<file path="src/rtl/crypto_controller_if.sv">
// Instruction/key bus between the crypto controller and its host/datapath.
// The controller drives everything except the instruction word.
interface crypto_controller_if #(
    parameter int KEY_WORDS = 6
);
    logic [31:0]          instruct;
    logic [31:0]          out;
    logic [4:0]           sliceSelector;
    logic [KEY_WORDS-1:0] writeEnableKey;

    modport master (
        output instruct,
        input  out,
        input  sliceSelector,
        input  writeEnableKey
    );

    modport slave (
        input  instruct,
        output out,
        output sliceSelector,
        output writeEnableKey
    );
endinterface

</file>
<file path="src/rtl/crypto_controller.sv">
// Crypto coprocessor instruction front-end: decodes one instruction word per
// clock, steers key words to one-hot key registers and holds the slice index.
module crypto_controller #(
    parameter int KEY_WORDS    = 6,
    parameter int DEFAULT_LOAD = 4
) (
    input  logic               clock,
    input  logic               reset,
    crypto_controller_if.slave bus
);

    localparam logic [2:0] MAXN = 3'(KEY_WORDS);
    localparam logic [2:0] DEFN = 3'(DEFAULT_LOAD);

    typedef enum logic [1:0] {
        IDLE      = 2'd0,
        LOAD_KEY  = 2'd1,
        SET_SLICE = 2'd2
    } state_t;

    state_t               state, state_d;
    logic [2:0]           k, k_d;
    logic [2:0]           nload, nload_d;
    logic [2:0]           last, last_d;
    logic                 err, err_d;
    logic [31:0]          out_q, out_d;
    logic [4:0]           sel_q, sel_d;
    logic [KEY_WORDS-1:0] we_q, we_d;
    logic                 keydata;
    logic [2:0]           nfield;
    logic [2:0]           opcode;

    assign nfield = bus.instruct[6:4];
    assign opcode = bus.instruct[2:0];

    always_ff @(posedge clock) begin
        if (reset) begin
            state <= IDLE;
            k     <= '0;
            nload <= '0;
            last  <= '0;
            err   <= 1'b0;
            out_q <= '0;
            sel_q <= '0;
            we_q  <= '0;
        end else begin
            state <= state_d;
            k     <= k_d;
            nload <= nload_d;
            last  <= last_d;
            err   <= err_d;
            out_q <= out_d;
            sel_q <= sel_d;
            we_q  <= we_d;
        end
    end

    always_comb begin
        state_d = state;
        k_d     = k;
        nload_d = nload;
        last_d  = last;
        err_d   = err;
        sel_d   = sel_q;
        we_d    = '0;
        keydata = 1'b0;

        case (state)
            IDLE: begin
                if (bus.instruct[31]) begin
                    case (opcode)
                        3'b000: begin
                            state_d = LOAD_KEY;
                            k_d     = '0;
                            if (nfield == '0)
                                nload_d = DEFN;
                            else if (nfield > MAXN)
                                nload_d = MAXN;
                            else
                                nload_d = nfield;
                        end
                        3'b111:  state_d = SET_SLICE;
                        default: err_d   = 1'b1;
                    endcase
                end
            end
            LOAD_KEY: begin
                // bit31 is key data here, never a command
                keydata = 1'b1;
                we_d    = {{(KEY_WORDS-1){1'b0}}, 1'b1} << k;
                sel_d   = 5'(k);
                k_d     = k + 3'd1;
                if (k == nload - 3'd1) begin
                    state_d = IDLE;
                    last_d  = nload;
                    k_d     = '0;
                end
            end
            SET_SLICE: begin
                sel_d   = bus.instruct[4:0];
                state_d = IDLE;
            end
            default: state_d = IDLE;
        endcase

        // Status reports the state the word was sampled in, with the updated flags.
        out_d = keydata ? bus.instruct
                        : {23'b0, err_d, 1'b0, last_d, 2'b0, state};
    end

    assign bus.out            = out_q;
    assign bus.sliceSelector  = sel_q;
    assign bus.writeEnableKey = we_q;

    always_ff @(posedge clock) begin
        if (!reset) begin
            assert ($onehot0(we_q))
                else $error("writeEnableKey not one-hot");
        end
    end

endmodule

</file>
<file path="src/flat_wrapper.sv">
// flat-port wrapper written by rule: the top's interface ports become plain ports
module crypto_controller_flat 
#(
    parameter int KEY_WORDS    = 6,
    parameter int DEFAULT_LOAD = 4
)
  (clock, reset, bus_instruct, bus_out, bus_sliceSelector, bus_writeEnableKey);
  crypto_controller_if #(.KEY_WORDS(KEY_WORDS)) bus_i ();
  input  logic clock;
  input  logic reset;
  input wire logic [$bits(bus_i.instruct)-1:0] bus_instruct;
  output wire logic [$bits(bus_i.out)-1:0] bus_out;
  output wire logic [$bits(bus_i.sliceSelector)-1:0] bus_sliceSelector;
  output wire logic [$bits(bus_i.writeEnableKey)-1:0] bus_writeEnableKey;
  assign bus_i.instruct = bus_instruct;
  assign bus_out = bus_i.out;
  assign bus_sliceSelector = bus_i.sliceSelector;
  assign bus_writeEnableKey = bus_i.writeEnableKey;
  crypto_controller #(.KEY_WORDS(KEY_WORDS), .DEFAULT_LOAD(DEFAULT_LOAD)) u_core (.clock(clock), .reset(reset), .bus(bus_i));
endmodule
</file>
<file path="config.mk">
export PLATFORM = ihp-sg13g2
export DESIGN_NAME = crypto_controller_flat
export DESIGN_NICKNAME = d
export VERILOG_FILES = /design/src/rtl/crypto_controller_if.sv /design/src/rtl/crypto_controller.sv /design/src/flat_wrapper.sv
export SDC_FILE = /design/constraint.sdc
export NUM_CORES = 1
export LEC_CHECK = 0
export ABC_AREA = 1
export BUFFER_PORTS_ARGS = -buffer_cell sg13g2_buf_4
export CAP_MARGIN = 20
export CORE_MARGIN = 24
export CORE_UTILIZATION = 55
export DETAILED_ROUTE_END_ITERATION = 6
export PLACE_DENSITY = 0.87
export SLEW_MARGIN = 20
export SYNTH_ARGS = -nofsm -noshare
export SYNTH_HDL_FRONTEND = slang
export SYNTH_SLANG_ARGS = --single-unit
</file>
<file path="constraint.sdc">
create_clock -name clock -period 2.7 [get_ports clock]
set_clock_uncertainty 0.2 [all_clocks]
set_input_delay 0.27 -clock clock [delete_from_list [all_inputs] [get_ports clock]]
set_output_delay 0.27 -clock clock [all_outputs]
set_load 0.05 [all_outputs]
</file>
==> flow_summary_export.csv, run 1 <==
group,metric,value,unit
pwr,combPwrFrac,8.4,%
cts,cts_tree,"done",
route,wl_metal2,5.90,mm
setup_path,crit_chain,"dlygate4sd3_1 > buf_4 > nor2_2 > inv_4 > buf_1 > buf_1 > nor2b_2",
hold_path,hold_class,"in2reg",
layout,final_area,0.00614,mm2
cts,clk_latency,0.24,ns
global_route,grt_overflow,0,
setup_path,worstPathMaxFanout,8,
die,row_count,22,
timing,setup_tns,0,ns
logic_synthesis,synth_top_area_share,65.7,%
cts,clock-sinks,55,
flow_run,cap_violations,0,
timing,fin_crit,1.55,ns
timing,fanout_violations,0,
cts,path_clk_slew,0.06,ns
layout,finalNetCount,412,
logic_synthesis,synth.most_common_cell,"dfrbpq_1",
timing,setup_viol,0,
route,drt_iter0_drc,135,
setup_path,crit_arrival,1.46,ns
pwr,p_per_area,254,mW/mm2
cts,cts_setup_buffers,0,
setup_path,critical_path.most_common_cell,"buf_1",
pwr,switching_share,16.0,%
global_route,grt_max_degree,9,
logic_synthesis,synth_flop_cell,"dfrbpq_1",
route,drc_errors,0,
route,metal4WireLength,479,um
placed_design,dp_hpwl,6.80,mm
setup_path,start_kind,"input port",
layout,antenna_cells,0,
route,metal3WireLength,4.10,mm
logic_synthesis,synthesis.area,0.00410,mm2
timing,clock.fmax,645,MHz
die,fp.dieH,134,um
pwr,p_leak,125,nW
timing,relSlewSlack,89.5,%
logic_synthesis,synth.avg_cell_area,19.7,um2
setup_path,cp.required,2.61,ns
layout,drive_gt1_share,29.7,%
layout,areaGrowthSynthToFinish,49.7,%
global_route,grt_pass1_wl,15.7,mm
setup_path,crit_type,"in2reg",
cts,cts-htree-levels,3,
logic_synthesis,ys_types,21,
placed_design,placed_cell_area,0.00556,mm2
global_route,grt_pass1_vias,2038,
die,tapCellCount,0,
die,io_pins,77,
logic_synthesis,ys_seq_area_share,65.7,%
pwr,p_seq_share,71.7,%
cts,cts_root_buf,"buf_4",
timing,hold-worst-slack,0.0265,ns
setup_path,endpoint_kind,"flip-flop",
logic_synthesis,ys_top_cells_by_count,"55 x dfrbpq_1, 25 x nand2_1, 22 x nor2_1, 20 x nor2b_2, 16 x inv_1",
pwr,power.total,1.56,mW
global_route,grt_antenna_before_repair,0,
pwr,switchingPower,249,uW
pwr,p_int,1.31,mW
setup_path,worst_path_largest_cell_delay,0.36,ns
logic_synthesis,synth_top_cell_by_area,"dfrbpq_1",
route,drtPass1Iterations,4,
pwr,vdd_drop_max,2.65,mV
die,die-area,0.0180,mm2
route,wl,10.5,mm
logic_synthesis,ys_ff_latch,55,
timing,slew_violations,0,
cts,cts_buffer_depth,2,
layout,instances_no_fill,377,
timing,max_slew.worst_pin.slew,0.263,ns
route,top_layer,"Metal5",
cts,ctsResizeCount,0,
setup_path,slowest_stage,"dlygate4sd3_1",
logic_synthesis,ys_warn_count,1,
timing,hold_violations,0,
timing,rsz0062_at_grt,"false",
global_route,grt_use_total,8.25,%
route,wl_per_cell,27.8,um
route,avgViaCountPerCell,5.26,
pwr,p_clk_share,19.9,%
die,core_area,0.00715,mm2
placed_design,placedCellCount,340,
die,die_x,134,um
logic_synthesis,synth_cells,208,
placed_design,gp_congestion,0.568,
cts,cts_buffers,9,
die,initial_core_util,57.4,%
placed_design,port_buffers,76,
timing,fin_crit_sh,57.4,%
route,drtAntennaViolNets,0,
route,vias,1983,
cts,postCtsHoldBufs,26,
status,outcome,"finished, final reports clean",
logic_synthesis,synthTopCellsByArea,"dfrbpq_1 66%, nor2b_2 6.2%, nand2_1 4.4%",
-- metrics by stage --
| step | utilization, % | setup WS [ns] |
|---|---|---|
| floorplan | - | 1.59 |
| CTS | 85.7 | 1.22 |
| global placement | 77.8 | 1.37 |
| finish | 85.9 | 1.15 |
| detailed placement | 77.8 | 1.30 |
| global route | 85.9 | 1.08 |
-- placed cells by master (no fill, tap or decap), drive strengths merged --
master	Yosys	layout
xor2	1	1
tiehi	1	55
o21ai	9	9
inv	19	20
nand2	27	27
nand2b	1	1
a21oi	15	15
xnor2	3	3
nor2	24	24
nor2b	29	29
nand3	8	8
a22oi	3	3
dlygate4sd3	0	27
a221oi	2	2
buf	5	92
nor3	6	6
dfrbpq	55	55
-- power groups by stage --
| stage | Clock [mW] | Sequential (mW) | Combinational, mW |
|---|---|---|---|
| after floorplan | 0 | 1.14 | 0.0414 |
| after global placement | 0 | 1.13 | 0.0967 |
| after detailed placement | 0 | 1.13 | 0.0990 |
| after CTS | 0.302 | 1.12 | 0.124 |
| after global routing | 0.343 | 1.11 | 0.139 |
| final | 0.310 | 1.12 | 0.130 |
-- worst max-delay path: cells and delay by family --
family                 cells  cell delay, ns
buffers and inverters      5            0.96
and+or+nand+nor            2            0.23
-- sequential cells by signal, summed over array words and instances, names as in the netlist --
register	flops
u_core.bus.out	32
u_core.bus.writeEnableKey	6
u_core.bus.sliceSelector	5
u_core.k	3
u_core.last	3
u_core.nload	3
u_core.state	2
u_core.err	1
-- kinds of logic after synthesis --
logic type / share of synthesized area (%)
buffers and inverters: 5.00
other: 0.177
DFF: 65.7
AOI/OAI and AO/OA: 6.81
xor gates and xnor gates: 1.42
and+or+nand+nor: 20.9
-- path summary, 6_finish.rpt --
check / from / end / slack (ns) / cells past startpoint
max: reset / u_core.bus.out[18] / 1.15 / 7
min: bus_instruct[1] / u_core.bus.out[1] / 0.03 / 3
max reg2reg: u_core.state[0] / u_core.bus.out[18] / 1.21 / 8
min reg2reg: u_core.last[1] / u_core.bus.out[5] / 0.12 / 2
-- metal layers --
layer	GRT usage (%)	up-vias
Metal3	11.3	69
Metal4	0.156	2
Metal2	23.0	922
Metal1	-	990
Metal5	0	-
-- final cells by class --
class,instances,area [um2]
Clock inverter,1,5.44
Multi-Input combinational cell,128,1190
Clock buffer,9,131
Fill cell,211,1010
Sequential cell,55,2690
Timing Repair Buffer,110,1590
Tie cell,55,399
Inverter,19,120
Power figures use the tool's default switching activity.
==> inputs of run 2 (changes only) <==
--- a/config.mk
+++ b/config.mk
@@ -9,9 +9,9 @@
 export BUFFER_PORTS_ARGS = -buffer_cell sg13g2_buf_4
 export CAP_MARGIN = 20
 export CORE_MARGIN = 24
-export CORE_UTILIZATION = 55
+export CORE_UTILIZATION = 46
 export DETAILED_ROUTE_END_ITERATION = 6
-export PLACE_DENSITY = 0.87
+export PLACE_DENSITY = 0.77
 export SLEW_MARGIN = 20
 export SYNTH_ARGS = -nofsm -noshare
 export SYNTH_HDL_FRONTEND = slang
==> constraint.sdc (replaced) <==
create_clock -name clock -period 1.25 [get_ports clock]
set_clock_uncertainty 0.2 [all_clocks]
set_input_delay 0.125 -clock clock [delete_from_list [all_inputs] [get_ports clock]]
set_output_delay 0.125 -clock clock [all_outputs]
set_load 0.05 [all_outputs]
==> flow_summary_export.csv, run 2 (synthesized netlist as in run 1, its figures left out) <==
group,metric,value,unit
status,outcome,"finished, final reports clean",
setup_path,crit_chain,"dlygate4sd3_1 > buf_4 > nor2_2 > nand3_1 > buf_1 > nand2_1 > nand2_2 > nand2_1 > nand2_1 > a21oi_1",
hold_path,worstHoldPathCells,6,
cts,cts_buffer_depth,2,
cts,cts_root_buf,"buf_4",
route,drt_iter0_drc,150,
pwr,p_clk_share,18.6,%
cts,clk_latency,0.23,ns
pwr,switching_share,14.5,%
placed_design,dp_hpwl,6.74,mm
timing,clock.fmax,832,MHz
placed_design,port_buffers,76,
setup_path,worst_path_largest_cell_delay,0.36,ns
setup_path,crit_type,"in2reg",
route,wl,8.85,mm
route,wl_per_cell,22.5,um
layout,seq_area,0.00270,mm2
route,metal3WireLength,3.68,mm
cts,clock-sinks,55,
setup_path,cp.required,1.16,ns
global_route,grt_antenna_before_repair,0,
route,drtAntennaViolNets,0,
pwr,p_int,2.84,mW
pwr,switchingPower,481,uW
die,initial_core_util,48.0,%
route,vias,1835,
timing,max_slew.worst_pin.slew,0.211,ns
route,drc_errors,0,
die,tapCellCount,0,
setup_path,ff2ff_setup_slack,0.08,ns
layout,drive_gt1_share,30.8,%
pwr,vdd_drop_max,3.33,mV
placed_design,gp_congestion,0.522,
setup_path,r2r_start,"u_core.state[0]",
cts,cts-htree-levels,3,
placed_design,dp_slack,0.0475,ns
setup_path,worstReg2RegEnd,"u_core.bus.out[1]",
hold_path,hold_class,"in2reg",
flow_run,cap_violations,0,
setup_path,critical_path.most_common_cell,"nand2_1",
placed_design,placed_cell_area,0.00562,mm2
pwr,p_per_area,524,mW/mm2
timing,fanout_violations,0,
setup_path,start_kind,"input port",
timing,hold_violations,0,
timing,fin_crit,1.20,ns
setup_path,slowest_stage,"dlygate4sd3_1",
timing,fin_crit_sh,96.1,%
setup_path,rr_worst_depth,4,
die,core_area,0.00853,mm2
pwr,p_seq_share,72.6,%
global_route,grt_pass1_vias,1971,
cts,path_clk_slew,0.05,ns
die,io_pins,77,
layout,final_area,0.00634,mm2
die,fp.dieH,142,um
layout,areaGrowthSynthToFinish,54.6,%
global_route,grt_pass1_wl,13.5,mm
layout,finalNetCount,428,
global_route,grt_overflow,0,
layout,fillCellCount,345,
cts,cts_tree,"done",
route,avgViaCountPerCell,4.67,
global_route,grt_use_total,6.20,%
layout,largest_reg_flops,32,
setup_path,endpoint_kind,"flip-flop",
die,row_count,24,
timing,slew_violations,0,
route,metal4WireLength,163,um
timing,relSlewSlack,91.6,%
layout,final_common_cell,"buf_4",
timing,setup_viol,0,
hold_path,min_to,"u_core.state[1]",
layout,multi_input_area,0.00121,mm2
layout,antenna_cells,0,
pwr,combPwrFrac,8.8,%
route,drtPass1Iterations,4,
setup_path,crit_arrival,1.12,ns
timing,setup_ws,0.0485,ns
pwr,p_leak,195,nW
cts,cts_buffers,9,
global_route,grt_max_degree,9,
layout,layout_common_cells,"85 x buf_4, 55 x tiehi, 54 x dfrbpq_1, 34 x dlygate4sd3_1, 23 x nand2_1",
route,wl_metal2,5.01,mm
die,die-area,0.0203,mm2
setup_path,worstPathMaxFanout,4,
die,die_x,142,um
hold_path,hold_start,"bus_instruct[2]",
-- run 2: cell types whose count changed in the layout (fill, tap and decap cells not counted), moves of 2 or more --
| cell | delta |
|---|---|
| buf_1 | +6 |
| buf_2 | +3 |
| dlygate4sd3_1 | +7 |
| nand2_1 | -2 |
| nand2_2 | +2 |
| nor2_1 | -2 |
| nor2_2 | +2 |
-- run 2: cell type report --
class	instances	share of cell area, %
flip-flops and latches	55	42.5
clock buffers	9	2.06
repair buffers	126	28.1
tie cells	55	6.29
inverters	19	1.92
multi-input cells	128	19.1
clock inverters	1	0.0858
-- run 2: worst max path at each step --
| stage | startpoint | end | slack (ns) |
|---|---|---|---|
| after floorplan | u_core.state[0] | u_core.bus.out[12] | 0.14 |
| after global placement | u_core.k[2] | u_core.last[1] | 0.12 |
| after detailed placement | u_core.k[2] | u_core.state[1] | 0.05 |
| after CTS | bus_instruct[0] | u_core.nload[1] | 0.01 |
| after global routing | bus_instruct[0] | u_core.k[1] | -0.01 |
| final | bus_instruct[0] | u_core.k[1] | 0.05 |
-- run 2: power groups by stage --
| stage | clock network (mW) | logic (mW) | registers (mW) |
|---|---|---|---|
| floorplan | 0 | 0.0893 | 2.47 |
| global placement | 0 | 0.214 | 2.44 |
| detailed placement | 0 | 0.216 | 2.44 |
| CTS | 0.641 | 0.283 | 2.41 |
| global route | 0.690 | 0.314 | 2.41 |
| finish | 0.617 | 0.291 | 2.41 |
-- run 2: per-stage QoR --
stage          setup TNS, ns  utilization (%)  std cells  hold WS, ns  total power, mW
5_1_grt              -0.0305             74.3        393       0.0645             3.41
3_5_place_dp               0             65.8        347       0.0813             2.66
2_1_floorplan              0                -        262      0.00670             2.56
6_report                   0             74.3        393       0.0633             3.32
4_1_cts                    0             73.9        391       0.0467             3.33
3_3_place_gp               0             65.8        347       0.0791             2.66
-- run 2: critical path: cells and delay by family --
kind / cells / cell delay (ns)
AOI/OAI and AO/OA: 1 / 0.06
buffers and inverters: 3 / 0.55
and+or+nand+nor: 6 / 0.39
-- run 2: per-layer routing --
metal / part of all wire [%] / vias to the layer above / GRT usage, %
Metal1: - / 1024 / -
Metal2: 57 / 776 / 16.5
Metal3: 42 / 35 / 9.17
Metal4: 1.8 / 0 / 0.0462
Metal5: 0 / - / 0
-- run 2: timing repair --
| item | in CTS | in global routing |
|---|---|---|
| hold buffers | 34 | 0 |
| endpoints found under the hold margin | 53 | 0 |
| setup buffers | 0 | 2 |
| gates resized for setup | 0 | 6 |
| setup endpoints to repair | 0 | 9 |
==> inputs of run 3 (changes only) <==
==> constraint.sdc (replaced) <==
create_clock -name clock -period 1 [get_ports clock]
set_clock_uncertainty 0.2 [all_clocks]
set_input_delay 0.1 -clock clock [delete_from_list [all_inputs] [get_ports clock]]
set_output_delay 0.1 -clock clock [all_outputs]
set_load 0.05 [all_outputs]
==> flow_summary_export.csv, run 3 (synthesized netlist as in run 1, its figures left out) <==
group,metric,value,unit
status,outcome,"finished with violations",
status,violations,"hold timing, setup timing",
cts,cts_root_buf,"buf_4",
route,wl_per_cell,26.9,um
placed_design,placed_cell_area,0.00582,mm2
die,initial_core_util,48.0,%
placed_design,dp_hpwl,7.00,mm
layout,areaGrowthSynthToFinish,70.7,%
layout,antenna_cells,0,
die,fp.dieH,142,um
layout,drive_gt1_share,39.8,%
route,drtAntennaViolNets,0,
timing,max_slew.worst_pin.slew,0.167,ns
timing,hold-worst-slack,-0.164,ns
timing,fin_crit,1.15,ns
cts,cts-htree-levels,3,
timing,slew_violations,0,
setup_path,worstPathMaxFanout,6,
global_route,grt_overflow,0,
layout,largest_reg_flops,32,
route,drtPass1Iterations,4,
route,vias,2193,
placed_design,port_buffers,76,
route,drc_errors,0,
setup_path,crit_path_start,"u_core.state[1]",
route,avgViaCountPerCell,5.04,
cts,clk_latency,0.23,ns
timing,fanout_violations,0,
pwr,power.total,4.37,mW
timing,setup_tns,-4.41,ns
hold_path,hold_class,"in2reg",
cts,path_clk_slew,0.06,ns
layout,finalNetCount,464,
global_route,grt_pass1_vias,2216,
timing,hold_violations,7,
die,io_pins,77,
global_route,grt_pass1_wl,16.4,mm
layout,layout_common_cells,"85 x buf_4, 55 x tiehi, 47 x dfrbpq_1, 40 x buf_1, 34 x dlygate4sd3_1",
placed_design,gp_congestion,0.523,
timing,setup_viol,51,
global_route,grt_max_degree,9,
timing,relSlewSlack,93.4,%
cts,clock-sinks,55,
setup_path,crit_arrival,1.06,ns
die,core_area,0.00853,mm2
die,tapCellCount,0,
cts,cts_buffers,9,
global_route,grt_use_total,7.56,%
timing,fin_crit_sh,115,%
route,drt_iter0_drc,147,
die,row_count,24,
layout,instances_no_fill,435,
pwr,p_leak,172,nW
timing,rsz0062_at_grt,"true",
pwr,vdd_drop_max,5.89,mV
die,die-area,0.0203,mm2
setup_path,cp.required,0.91,ns
flow_run,cap_violations,0,
setup_path,crit_type,"reg2reg",
placed_design,dp_slack,-0.0966,ns
timing,clock.fmax,869,MHz
layout,final_area,0.00700,mm2
die,die_x,142,um
cts,cts_tree,"done",
global_route,grt_antenna_before_repair,0,
cts,cts_buffer_depth,2,
setup_path,start_kind,"flip-flop",
placed_design,placedCellCount,367,
setup_path,r2r_start,"u_core.state[1]",
layout,fin_util,82.0,%
route,wl,11.7,mm
timing,setup_ws,-0.150,ns
hold_path,hold_start,"reset",
pwr,p_per_area,624,mW/mm2
setup_path,endpoint_kind,"flip-flop",
layout,final_common_cell,"buf_4",
==> run 3: cell types whose count changed in the layout (fill, tap and decap cells not counted), sizes merged <==
cell and delta:
buf +42
==> run 3: layout make-up <==
| cell class | instances | area (um2) |
|---|---|---|
| Clock buffer | 15 | 174 |
| Clock inverter | 1 | 5.44 |
| Fill cell | 279 | 1530 |
| Inverter | 19 | 125 |
| Multi-Input combinational cell | 128 | 1340 |
| Sequential cell | 55 | 2710 |
| Tie cell | 55 | 399 |
| Timing Repair Buffer | 162 | 2250 |
==> run 3: critical path, stage by stage, from the launching register on <==
cell,delay (ns)
dfrbpq_2,0.22
nor2_2,0.07
nand3_1,0.13
nor2_1,0.14
inv_2,0.09
o21ai_1,0.13
a21oi_1,0.06
==> run 3: report_power, final <==
group,switching [mW],internal (mW)
logic,0.192,0.251
registers,0.0120,3.00
clock network,0.507,0.403
total,0.711,3.66
==> run 3: what timing repair did <==
| item | in CTS | in global routing |
|---|---|---|
| endpoints found under the hold margin | 50 | 9 |
| resized for setup | 30 | 28 |
| setup buffers | 11 | 8 |
| hold buffers | 34 | 1 |
| pin swaps | 12 | 14 |
| endpoints found under the setup margin | 50 | 53 |
==> run 3: path summary, 6_finish.rpt <==
kind,to,slack [ns],cells after the start
worst max-delay path,u_core.nload[0],-0.15,6
worst min-delay path,u_core.state[0],-0.16,2
worst max register to register,u_core.nload[0],-0.15,6
worst min register to register,u_core.bus.out[5],0.10,2
==> run 3: layer usage <==
| metal | GRT usage (%) | vias to the layer above | routed length (um) |
|---|---|---|---|
| Metal5 | 0 | - | 0 |
| Metal4 | 0 | 0 | 410 |
| Metal3 | 10.5 | 78 | 4510 |
| Metal2 | 21.0 | 1011 | 6800 |
| Metal1 | - | 1104 | - |
